### src/rtl/ia_addr_pkg.sv
// Shared types and constants for the IA address sequencer: FSM states,
// arbiter control encodings and default widths.
package ia_addr_pkg;

  localparam int RAM_ADDR_W = 5;
  localparam int BRAM_LAT   = 1;
  localparam int NUM_PHASES = 4;

  typedef enum logic [2:0] {
    ST_IDLE,
    ST_FETCH,
    ST_WAIT,
    ST_ISSUE,
    ST_HOLD,
    ST_DONE
  } state_t;

  localparam logic [2:0] CTRL_HOLD   = 3'd0;
  localparam logic [2:0] CTRL_PHASE1 = 3'd1;
  localparam logic [2:0] CTRL_PHASE2 = 3'd2;
  localparam logic [2:0] CTRL_PHASE3 = 3'd3;
  localparam logic [2:0] CTRL_PHASE4 = 3'd4;

  // Arbiter select for a zero-based phase index.
  function automatic logic [2:0] phase_ctrl(input logic [1:0] phase);
    logic [2:0] ctrl;
    unique case (phase)
      2'd0:    ctrl = CTRL_PHASE1;
      2'd1:    ctrl = CTRL_PHASE2;
      2'd2:    ctrl = CTRL_PHASE3;
      default: ctrl = CTRL_PHASE4;
    endcase
    return ctrl;
  endfunction

endpackage

### src/rtl/ia_latency_timer.sv
// Loadable down-counter that times the extra BRAM read-latency cycles
// spent in WAIT; expired is high once the remaining count reaches zero.
module ia_latency_timer #(
  parameter int bram_latency = 1
) (
  input  logic clock,
  input  logic reset,
  input  logic load,
  output logic expired
);

  localparam int CNT_W = (bram_latency > 2) ? $clog2(bram_latency) : 1;
  // WAIT lasts bram_latency-1 cycles, the last of which sees a zero count.
  localparam logic [CNT_W-1:0] LOAD_VAL = CNT_W'((bram_latency > 1) ? bram_latency - 2 : 0);

  logic [CNT_W-1:0] cnt;

  always_ff @(posedge clock) begin
    if (reset)
      cnt <= '0;
    else if (load)
      cnt <= LOAD_VAL;
    else if (cnt != '0)
      cnt <= cnt - 1'b1;
  end

  assign expired = (cnt == '0);

endmodule

### src/rtl/ia_addr_sequencer.sv
// Walks the row/col address BRAMs over [first_addr..last_addr] (wrapping),
// stepping the arbiters through four phases per word with a valid/ready tag.
module ia_addr_sequencer
  import ia_addr_pkg::*;
#(
  parameter int ram_address_width = RAM_ADDR_W,
  parameter int bram_latency      = BRAM_LAT,
  parameter int num_phases        = NUM_PHASES
) (
  input  logic                         clock,
  input  logic                         reset,
  input  logic                         start,
  input  logic                         abort,
  input  logic [ram_address_width-1:0] first_addr,
  input  logic [ram_address_width-1:0] last_addr,
  output logic                         addr_bram_enable,
  output logic [ram_address_width-1:0] ram_address,
  output logic [2:0]                   arbiter_ctrl,
  output logic                         addr_valid,
  input  logic                         addr_ready,
  output logic [ram_address_width+1:0] addr_tag,
  output logic                         busy,
  output logic                         done
);

  localparam logic [1:0] LAST_PHASE = 2'(num_phases - 1);

  state_t                       state;
  logic [ram_address_width-1:0] addr_cnt;
  logic [ram_address_width-1:0] last_q;
  logic [1:0]                   phase;
  logic                         timer_load;
  logic                         timer_expired;

  assign timer_load = (state == ST_FETCH);

  ia_latency_timer #(.bram_latency(bram_latency)) u_timer (
    .clock   (clock),
    .reset   (reset),
    .load    (timer_load),
    .expired (timer_expired)
  );

  always_ff @(posedge clock) begin
    // Abort outranks everything else, including a same-cycle handshake.
    if (reset || (abort && state != ST_IDLE)) begin
      state            <= ST_IDLE;
      addr_cnt         <= '0;
      last_q           <= '0;
      phase            <= '0;
      addr_bram_enable <= 1'b0;
      ram_address      <= '0;
      arbiter_ctrl     <= CTRL_HOLD;
      addr_valid       <= 1'b0;
      addr_tag         <= '0;
      busy             <= 1'b0;
      done             <= 1'b0;
    end else begin
      unique case (state)
        ST_IDLE: begin
          if (start) begin
            addr_cnt         <= first_addr;
            last_q           <= last_addr;
            phase            <= '0;
            ram_address      <= first_addr;
            addr_bram_enable <= 1'b1;
            busy             <= 1'b1;
            state            <= ST_FETCH;
          end
        end
        ST_FETCH: begin
          if (bram_latency > 1) begin
            state <= ST_WAIT;
          end else begin
            arbiter_ctrl <= phase_ctrl(phase);
            state        <= ST_ISSUE;
          end
        end
        ST_WAIT: begin
          if (timer_expired) begin
            arbiter_ctrl <= phase_ctrl(phase);
            state        <= ST_ISSUE;
          end
        end
        ST_ISSUE: begin
          arbiter_ctrl <= CTRL_HOLD;
          addr_valid   <= 1'b1;
          addr_tag     <= {addr_cnt, phase};
          state        <= ST_HOLD;
        end
        ST_HOLD: begin
          if (addr_ready) begin
            addr_valid <= 1'b0;
            addr_tag   <= '0;
            if (phase != LAST_PHASE) begin
              phase        <= phase + 2'd1;
              arbiter_ctrl <= phase_ctrl(phase + 2'd1);
              state        <= ST_ISSUE;
            end else if (addr_cnt != last_q) begin
              addr_cnt    <= addr_cnt + 1'b1;
              ram_address <= addr_cnt + 1'b1;
              phase       <= '0;
              state       <= ST_FETCH;
            end else begin
              addr_bram_enable <= 1'b0;
              ram_address      <= '0;
              done             <= 1'b1;
              state            <= ST_DONE;
            end
          end
        end
        ST_DONE: begin
          done  <= 1'b0;
          busy  <= 1'b0;
          state <= ST_IDLE;
        end
        default: state <= ST_IDLE;
      endcase
    end
  end

endmodule
### config.mk
export PLATFORM = ihp-sg13g2
export DESIGN_NAME = ia_addr_sequencer
export DESIGN_NICKNAME = d
export VERILOG_FILES = /design/src/rtl/ia_addr_pkg.sv /design/src/rtl/ia_latency_timer.sv /design/src/rtl/ia_addr_sequencer.sv
export SDC_FILE = /design/constraint.sdc
export NUM_CORES = 1
export LEC_CHECK = 0
export ABC_CLOCK_PERIOD_IN_PS = 2210
export BUFFER_PORTS_ARGS = -buffer_cell sg13g2_buf_2
export CAP_MARGIN = 5
export CELL_PAD_IN_SITES_DETAIL_PLACEMENT = 1
export CELL_PAD_IN_SITES_GLOBAL_PLACEMENT = 1
export CORE_MARGIN = 25
export CORE_UTILIZATION = 40
export DETAILED_ROUTE_END_ITERATION = 6
export GPL_ROUTABILITY_DRIVEN = 0
export PLACE_DENSITY_LB_ADDON = 0.08
export SLEW_MARGIN = 20
export SYNTH_ARGS = -nofsm -noshare
export SYNTH_HDL_FRONTEND = slang
export SYNTH_SLANG_ARGS = --single-unit
export TNS_END_PERCENT = 1
### constraint.sdc
create_clock -name clock -period 2.21 [get_ports clock]
set_input_delay 0.663 -clock clock [delete_from_list [all_inputs] [get_ports clock]]
set_output_delay 0.663 -clock clock [all_outputs]
set_load 0.01 [all_outputs]
### Word-level counts from Yosys, hierarchy flattened

Cells that the tools add are included.
Widths: inputs -> output; s select.

* add/sub/neg operators: 3
* eq/ne operators: 19
* multiplexer cells: 40
* bitwise logic cells: 1
* reductions and logical operators: 22

Operators with widths (count)
* $mux 5: 7
* $mux 3: 8
* $pmux 5 s2: 2
* $pmux 3 s3: 2
* $ne 2x2->1 const B: 8
* $reduce_and 4->1: 4
* $pmux 3 s5: 1
* $pmux 7 s2: 1
* $pmux 3 s4: 1
* $reduce_and 5->1: 2
* $mux 1: 8
* $mux 2: 4
* $pmux 1 s2: 4
* $reduce_bool 2->1: 4
* $mux 7: 1
* $eq 3x2->1 const B: 2
* $eq 3x3->1 const B: 2
* $reduce_and 2->1: 3
* $add 5x1->5 const B: 1
* $ne 5x5->1: 1
* $eq 2x1->1 const B: 2
* $eq 2x2->1 const B: 2
* $logic_not 2->1: 2
* $pmux 2 s2: 1
* other kinds (12): 12

* bits in registers: 35
* output and inout port bits: 19
* logic and storage cells: 97

### Logic depth before layout (Yosys ltp)

Gate-level depths: netlist of run 1.

* word-level depth: 6
* mapped depth: 9

### By module

Synthesis of run 1 repeated with hierarchy kept, for this count alone.

* cell total of the unflattened synthesis: 214
* area, all modules: 3495.9 µm²

By module, submodules not included
* ia_addr_sequencer: instances 1, cells each 210, area an instance 3425.2 µm², seq. area each 1665.6 µm²
* ia_latency_timer: instances 1, cells each 4, area an instance 70.8 µm², seq. area each 49.0 µm²

### Worst setup path after synthesis of run 1

No wires, ideal clock.

* kind: in2reg
* start: input start
* end: register addr_cnt[0]
* arrival time: 1.349 ns
* required time: 2.089 ns
* setup slack: 0.740 ns
* cell stages on the path: 7
* cells stage by stage: nand2b_1 -> a221oi_1 -> buf_2 -> o21ai_1 -> buf_4 -> or3_1 -> a21oi_2

* cells in the longest elaborated chain, start to end: 2

Ends and longest elaborated chain
* from (decl): RTL line ia_addr_sequencer.sv:12 `input logic start,`
* $ne 2x2->1 (no line)
* $reduce_and 5->1 (no line)
* to (signal assigned): RTL line ia_addr_sequencer.sv:62 `addr_cnt <= first_addr;`
* to (signal assigned): RTL line ia_addr_sequencer.sv:100 `addr_cnt <= addr_cnt + 1'b1;`
* to (decl): RTL line ia_addr_sequencer.sv:29 `logic [ram_address_width-1:0] addr_cnt;`

Every way passes these cells.
A chain may end at the register's enable or synchronous reset.

### Final worst setup path of run 1

Ends and elaborated chain as after synthesis.

==> insert_results.sql, run 1 <==
INSERT INTO impl_metrics (metric_group, metric, value, unit) VALUES
('detailed_routing', 'wl_metal2', '3860', 'microns'),
('power', 'static-leakage-power', '230', 'nW'),
('power', 'intPower', '0.00118', 'W'),
('sta', 'final-max-slew-violation-count', '0', ''),
('final_layout', 'final_core_utilization', '50.6', '%'),
('detailed_routing', 'post_drt_via_cell_ratio', '5.42', ''),
('clock_tree', 'cts-root-buf', 'buf_4', ''),
('floorplanning', 'initial_core_utilization', '42.5', '%'),
('power', 'comb_power_share', '15.8', '%'),
('power', 'p_seq_share', '63.6', '%'),
('global_route', 'gr-usage-metal4', '0.163', '%'),
('critical_path', 'crit-reg2reg-launch', 'state[0]', ''),
('critical_path', 'worstPathArrival', '1.60', 'ns'),
('detailed_routing', 'detail_route.wirelength', '6840', 'microns'),
('power', 'worst_voltage_drop_across_the_vdd_grid', '5160', 'uV'),
('clock_tree', 'clock_tree_from_tritoncts', 'done', ''),
('sta', 'slew-limit-headroom', '87.0', '%'),
('synth', 'syn-cell-area', '3350', 'sq um'),
('power', 'netSwitchingPower', '0.000325', 'W'),
('final_layout', 'fillers', '567', ''),
('synth', 'post_synth_num_cell_types', '31', ''),
('clock_tree', 'resize_count_post_cts', '0', ''),
('detailed_routing', 'drc', '0', ''),
('synth', 'yosys_warnings', '1', ''),
('global_route', 'globalRoutemetal2Util', '13.4', '%'),
('worst_hold_path', 'timing.hold.worst.class', 'reg2reg', ''),
('synth', 'synth_top_area_cell', 'dfrbpq_1', ''),
('critical_path', 'r2r_setup_slack', '0.75', 'ns'),
('synth', 'synth.yosys.seq_area_share', '51.2', '%'),
('critical_path', 'cp-end-kind', 'flop', ''),
('critical_path', 'r2r-end', 'addr_bram_enable', ''),
('critical_path', 'critical_path_peak_fanout', '7', ''),
('sta', 'timing.final.crit_share', '67.6', '%'),
('status', 'run_status', 'finished, final reports clean', ''),
('clock_tree', 'cts_hold_repair.buffers', '0', ''),
('floorplanning', 'top_level_ports', '34', ''),
('critical_path', 'timing.critical_path.buf_inv', '2', ''),
('sta', 'max_clock_freq', '669', 'MHz'),
('critical_path', 'critical_path.max_stage_delay', '0.23', 'ns'),
('critical_path', 'ordered_cell_list_for_the_critical_path', 'buf_2, nand2b_1, a221oi_1, o21ai_1, buf_1, or3_1, a21oi_2', ''),
('floorplanning', 'fp.dieArea', '20000', 'sq um'),
('final_layout', 'num_antenna_cells', '0', ''),
('global_route', 'grt_antenna_before_repair', '0', ''),
('synth', 'synth_top_cell_area_share', '51.2', '%'),
('critical_path', 'critical_path.startpoint', 'start', ''),
('global_route', 'gr-usage-all-layers', '5.00', '%'),
('clock_tree', 'clk_pin_slew_worst_paths', '0.04', 'ns'),
('final_layout', 'layout-drive-gt1-share', '15.8', '%'),
('sta', 'period_needed', '1.49', 'ns'),
('global_route', 'grt_pass1_wl', '10800', 'microns'),
('clock_tree', 'cts_post_setup_buffers_inserted', '0', ''),
('critical_path', 'setup_cp_type', 'in2reg', ''),
('critical_path', 'rr_worst_depth', '7', ''),
('sta', 'fin_tns_setup', '0', 'ns'),
('critical_path', 'worst_path_max_delay_cell', 'a221oi_1', ''),
('sta', 'final-setup-viol-count', '0', ''),
('detailed_routing', 'routed-wl-metal3', '2760', 'microns'),
('critical_path', 'worst_setup_path_start_kind', 'input pin', ''),
('sta', 'report.final.hold_viol_count', '0', ''),
('critical_path', 'worst_setup_path_endpoint', 'addr_cnt[0]', ''),
('clock_tree', 'ctsHtreeMaxLevel', '3', ''),
('global_route', 'busiest_layer', 'Metal2', ''),
('place', 'detailedPlacementHpwl', '5450', 'microns'),
('critical_path', 'cp_num_cells', '7', ''),
('synth', 'netlist_top_cells_area', 'dfrbpq_1 (51%), a21oi_1 (6.5%), nand2_1 (5.8%), o21ai_1 (4.6%), nor2_1 (3.5%)', ''),
('critical_path', 'critPathRequiredTime', '2.31', 'ns'),
('floorplanning', 'height_of_the_die', '142', 'microns'),
('detailed_routing', 'antenna_left', '0', ''),
('sta', 'timing.clock.skew', '0.00410', 'ns'),
('flow_run', 'cap_violations', '0', ''),
('global_route', 'remaining_overflow_grt', '0', '');
## power groups by stage
stage	Sequential (W)	Clock, W	Combinational (W)
final	0.000956	0.000309	0.000238
after global routing	0.000962	0.000355	0.000270
after CTS	0.000958	0.000323	0.000241
after detailed placement	0.000968	0	0.000240
after global placement	0.000968	0	0.000237
after floorplan	0.000966	0	0.000178
## layout make-up
class	count	area, sq um	share of cell area (%)
Tie cell	36	261	6.55
Timing Repair Buffer	46	394	9.87
Clock buffer	9	131	3.28
Sequential cell	35	1710	43.0
Multi-Input combinational cell	149	1440	36.0
Inverter	4	23.6	0.591
Clock inverter	5	27.2	0.682
## synth_stat cells
cell type	instances
nor2_1	16
o21ai_1	17
nand3b_1	2
mux2_1	3
or2_1	2
xnor2_1	6
or3_1	2
and3_1	3
nor2b_1	3
a21o_1	5
nand3_1	8
buf_2	3
buf_4	5
a21oi_1	24
inv_1	3
dfrbpq_1	35
xor2_1	3
and2_1	3
inv_2	1
or4_1	1
a21oi_2	2
tiehi	1
nor3_1	3
buf_1	2
tielo	1
a22oi_1	10
nand2_1	27
nand4_1	2
buf_8	2
a221oi_1	1
nand2b_1	6
## placed cells by master, fill, tap and decap left out, types with 5 or more instances in the layout
master and count:
dfrbpq_1 35, tiehi 35, buf_2 33, nand2_1 27, a21oi_1 24, o21ai_1 17
nor2_1 16, buf_1 13, a22oi_1 10, buf_4 9, inv_1 8, nand3_1 8
nand2b_1 6, xnor2_1 6, a21o_1 5
## how the worst min path moves through the flow
stage	startpoint	end	slack [ns]	cells after the start
final	arbiter_ctrl[0]	arbiter_ctrl[0]	0.29	2
after global routing	arbiter_ctrl[0]	arbiter_ctrl[0]	0.32	2
after CTS	arbiter_ctrl[2]	arbiter_ctrl[2]	0.30	2
after detailed placement	arbiter_ctrl[2]	arbiter_ctrl[2]	0.29	2
after global placement	arbiter_ctrl[2]	arbiter_ctrl[2]	0.28	2
after floorplan	last_q[3]	last_q[3]	0.28	2
## worst reg2reg max path: cells and delay by family (launching register included)
family                 cells  stage delay (ns)
buffers and inverters      2             0.33
DFF                        1             0.19
and+or+nand+nor            2             0.38
AOI/OAI and AO/OA          3             0.44
## logic make-up (layout without fill, tap and decap cells)
logic type	after synthesis	after routing	synth area share (%)
buffers and inverters	16	64	5.52
DFF	35	35	51.2
and+or+nand+nor	78	78	19.8
xor gates and xnor gates	9	9	3.90
other	2	36	0.433
AOI/OAI and AO/OA	59	59	17.5
muxes	3	3	1.62
## stage by stage
stage                     cell area (sq um)  instances  total power [W]  setup WS (ns)
after global placement                 3830        270          0.00120          0.567
after floorplan                        3600        236          0.00114          0.740
after global routing                   3990        284          0.00159          0.570
after detailed placement               3830        270          0.00121          0.477
after CTS                              3990        284          0.00152          0.711
final                                  3990        284          0.00150          0.715
## registers in the layout, summed over array words and instances (netlist names)
| signal | cells |
|---|---|
| ram_address | 5 |
| u_timer.cnt | 1 |
| done | 1 |
| last_q | 5 |
| addr_tag | 7 |
| state | 3 |
| phase | 2 |
| busy | 1 |
| arbiter_ctrl | 3 |
| addr_bram_enable | 1 |
| addr_valid | 1 |
| addr_cnt | 5 |
## metal layers
| metal | vias up | share of wire [%] |
|---|---|---|
| Metal2 | 666 | 57 |
| Metal5 | - | 0 |
| Metal3 | 22 | 40 |
| Metal4 | 0 | 3.0 |
| Metal1 | 850 | - |
Note: power is estimated with default switching activity, not from simulation.
==> inputs of run 2 (changes only) <==
Settings changed: ABC_CLOCK_PERIOD_IN_PS 2210 to 1300.
Clock period 2.21 ns to 1.3 ns, I/O delays scaled along.
==> insert_results.sql, run 2 (synthesized netlist as in run 1, its figures left out) <==
INSERT INTO impl_metrics (metric_group, metric, value, unit) VALUES
('final_layout', 'seqCellArea', '1720', 'sq um'),
('final_layout', 'finish.cell_count_without_fillers', '304', ''),
('floorplanning', 'fp.dieArea', '20000', 'sq um'),
('status', 'run_status', 'finished, final reports clean', ''),
('detailed_routing', 'route.vias.total', '1604', ''),
('floorplanning', 'tap-cell-count', '0', ''),
('floorplanning', 'die_x', '142', 'microns'),
('sta', 'fanout_violations', '0', ''),
('power', 'comb_power_share', '17.4', '%'),
('critical_path', 'critPathRequiredTime', '1.40', 'ns'),
('clock_tree', 'ctsHtreeMaxLevel', '3', ''),
('critical_path', 'cp-end-kind', 'flop', ''),
('detailed_routing', 'detail_route.wirelength', '6960', 'microns'),
('clock_tree', 'cts-root-buf', 'buf_4', ''),
('sta', 'slew-limit-headroom', '92.1', '%'),
('final_layout', 'final_core_utilization', '52.8', '%'),
('floorplanning', 'rows', '23', ''),
('critical_path', 'worstPathArrival', '1.30', 'ns'),
('final_layout', 'num_antenna_cells', '0', ''),
('critical_path', 'setup_cp_type', 'reg2reg', ''),
('final_layout', 'multi_input_area', '1440', 'sq um'),
('sta', 'timing_worst_slew_pin_value', '0.197', 'ns'),
('critical_path', 'critical_path.startpoint', 'state[0]', ''),
('detailed_routing', 'wire_per_inst', '22.9', 'microns'),
('place', 'detailedPlacementHpwl', '5780', 'microns'),
('final_layout', 'most-common-layout-cells', 'buf_2 (36), tiehi (35), dfrbpq_1 (34)', ''),
('place', 'place_inst', '289', ''),
('clock_tree', 'total_clock_buffers_created_by_cts', '9', ''),
('floorplanning', 'core_region_area', '7890', 'sq um'),
('detailed_routing', 'total_iterations_of_the_first_detailed_routing_run', '4', ''),
('global_route', 'grt_antenna_before_repair', '0', ''),
('critical_path', 'worst_setup_path_start_kind', 'flop', ''),
('sta', 'final-setup-viol-count', '0', ''),
('final_layout', 'nNetsFinal', '316', ''),
('detailed_routing', 'drt-initial-drc-count', '84', ''),
('sta', 'period_needed', '1.19', 'ns'),
('global_route', 'remaining_overflow_grt', '0', ''),
('detailed_routing', 'drc', '0', ''),
('final_layout', 'final_area', '4170', 'sq um'),
('final_layout', 'syn_to_layout_area_delta', '24.4', '%'),
('clock_tree', 'clock_tree_from_tritoncts', 'done', ''),
('sta', 'report.final.hold_viol_count', '0', ''),
('sta', 'setup_ws', '0.107', 'ns'),
('final_layout', 'largest_reg_flops', '7', ''),
('floorplanning', 'height_of_the_die', '142', 'microns'),
('clock_tree', 'clk_pin_slew_worst_paths', '0.04', 'ns'),
('sta', 'timing.clock.skew', '0.00475', 'ns'),
('sta', 'grt_setup_unrepaired', 'false', ''),
('detailed_routing', 'post_drt_via_cell_ratio', '5.28', ''),
('sta', 'max_clock_freq', '838', 'MHz'),
('floorplanning', 'initial_core_utilization', '42.5', '%'),
('global_route', 'grt_start_max_net_pins', '9', ''),
('power', 'p_sw_share', '21.7', '%'),
('final_layout', 'largest_register', 'addr_tag', ''),
('power', 'static-leakage-power', '223', 'nW'),
('critical_path', 'critical_path_peak_fanout', '8', ''),
('power', 'p_clk_share', '20.3', '%'),
('place', 'placedInstanceArea', '3990', 'sq um'),
('worst_hold_path', 'timing.hold.worst.class', 'reg2reg', ''),
('final_layout', 'fillers', '554', ''),
('worst_hold_path', 'hold_path_startpoint', 'arbiter_ctrl[0]', ''),
('global_route', 'via_count_of_the_first_global_routing_pass', '1745', ''),
('global_route', 'grt_pass1_wl', '11100', 'microns'),
('place', 'worst_setup_slack_after_placement', '-0.0341', 'ns'),
('final_layout', 'final_common_cell', 'buf_2', ''),
('final_layout', 'layout-drive-gt1-share', '17.8', '%'),
('clock_tree', 'clockBufferDepth', '2', ''),
('global_route', 'gr-usage-all-layers', '5.19', '%'),
('power', 'worst_voltage_drop_across_the_vdd_grid', '4980', 'uV'),
('detailed_routing', 'antenna_left', '0', ''),
('sta', 'final-max-slew-violation-count', '0', ''),
('power', 'p_seq_share', '62.4', '%'),
('clock_tree', 'clock_sink_count', '35', ''),
('power', 'intPower', '0.00203', 'W'),
('critical_path', 'crit-reg2reg-launch', 'state[0]', ''),
('floorplanning', 'top_level_ports', '34', ''),
('clock_tree', 'worst_skew_pair.late_latency', '0.23', 'ns'),
('flow_run', 'cap_violations', '0', ''),
('power', 'netSwitchingPower', '0.000565', 'W'),
('place', 'port_buffers', '33', ''),
('power', 'power_per_cell_area', '624', 'nW/um^2'),
('sta', 'timing.final.crit_share', '91.8', '%');
==> run 2: cell types whose count changed in the layout (fill, tap and decap cells not counted) <==
cell	before	now
buf_1	13	27
buf_2	33	36
buf_4	9	12
dfrbpq_1	35	34
dfrbpq_2	0	1
nor2_1	16	15
nor2_2	0	1
or2_1	2	1
or2_2	0	1
==> run 2: final timing paths <==
| kind | end | slack [ns] | depth (start not counted) |
|---|---|---|---|
| min | arbiter_ctrl[0] | 0.29 | 2 |
| min reg2reg | arbiter_ctrl[0] | 0.29 | 2 |
| max | addr_cnt[0] | 0.11 | 6 |
| max reg2reg | addr_cnt[0] | 0.11 | 6 |
==> run 2: cell type report <==
type	count	share of cell area (%)
clock buffers	9	3.13
clock inverters	5	0.653
inverters	4	0.566
multi-input cells	149	34.6
flip-flops and latches	35	41.2
tie cells	36	6.27
repair buffers	66	13.6
==> run 2: critical path, cell delays in order, from the launching register on <==
cell and delay, ns:
dfrbpq_2 0.21, or2_2 0.18, or4_1 0.22, o21ai_1 0.15, buf_4 0.16, o21ai_1 0.07
a21oi_2 0.08
==> run 2: what timing repair did <==
item | in CTS | in global routing
endpoints found under the setup margin | 0 | 8
hold buffers | 0 | 0
setup buffers | 0 | 1
resized for setup | 0 | 3
==> run 2: layer usage <==
layer   track usage (%)  wire [microns]  part of all wire, %
Metal5                0               0                    0
Metal4                0              41                 0.59
Metal3             7.83            2840                   41
Metal2             13.6            4080                   59
==> run 2: power by group through the flow <==
stage          Combinational [W]  Sequential, W  Clock (W)
6_report                0.000451        0.00162   0.000527
5_1_grt                 0.000513        0.00163   0.000606
4_1_cts                 0.000451        0.00162   0.000550
3_5_place_dp            0.000449        0.00164          0
3_3_place_gp            0.000441        0.00164          0
2_1_floorplan           0.000303        0.00164          0
==> run 2: through the flow <==
step	power, W	hold WS [ns]	TNS [ns]
finish	0.00260	0.292	0
global route	0.00275	0.310	0
CTS	0.00262	0.296	0
detailed placement	0.00209	0.285	-0.0368
global placement	0.00208	0.280	0
floorplan	0.00194	0.283	0
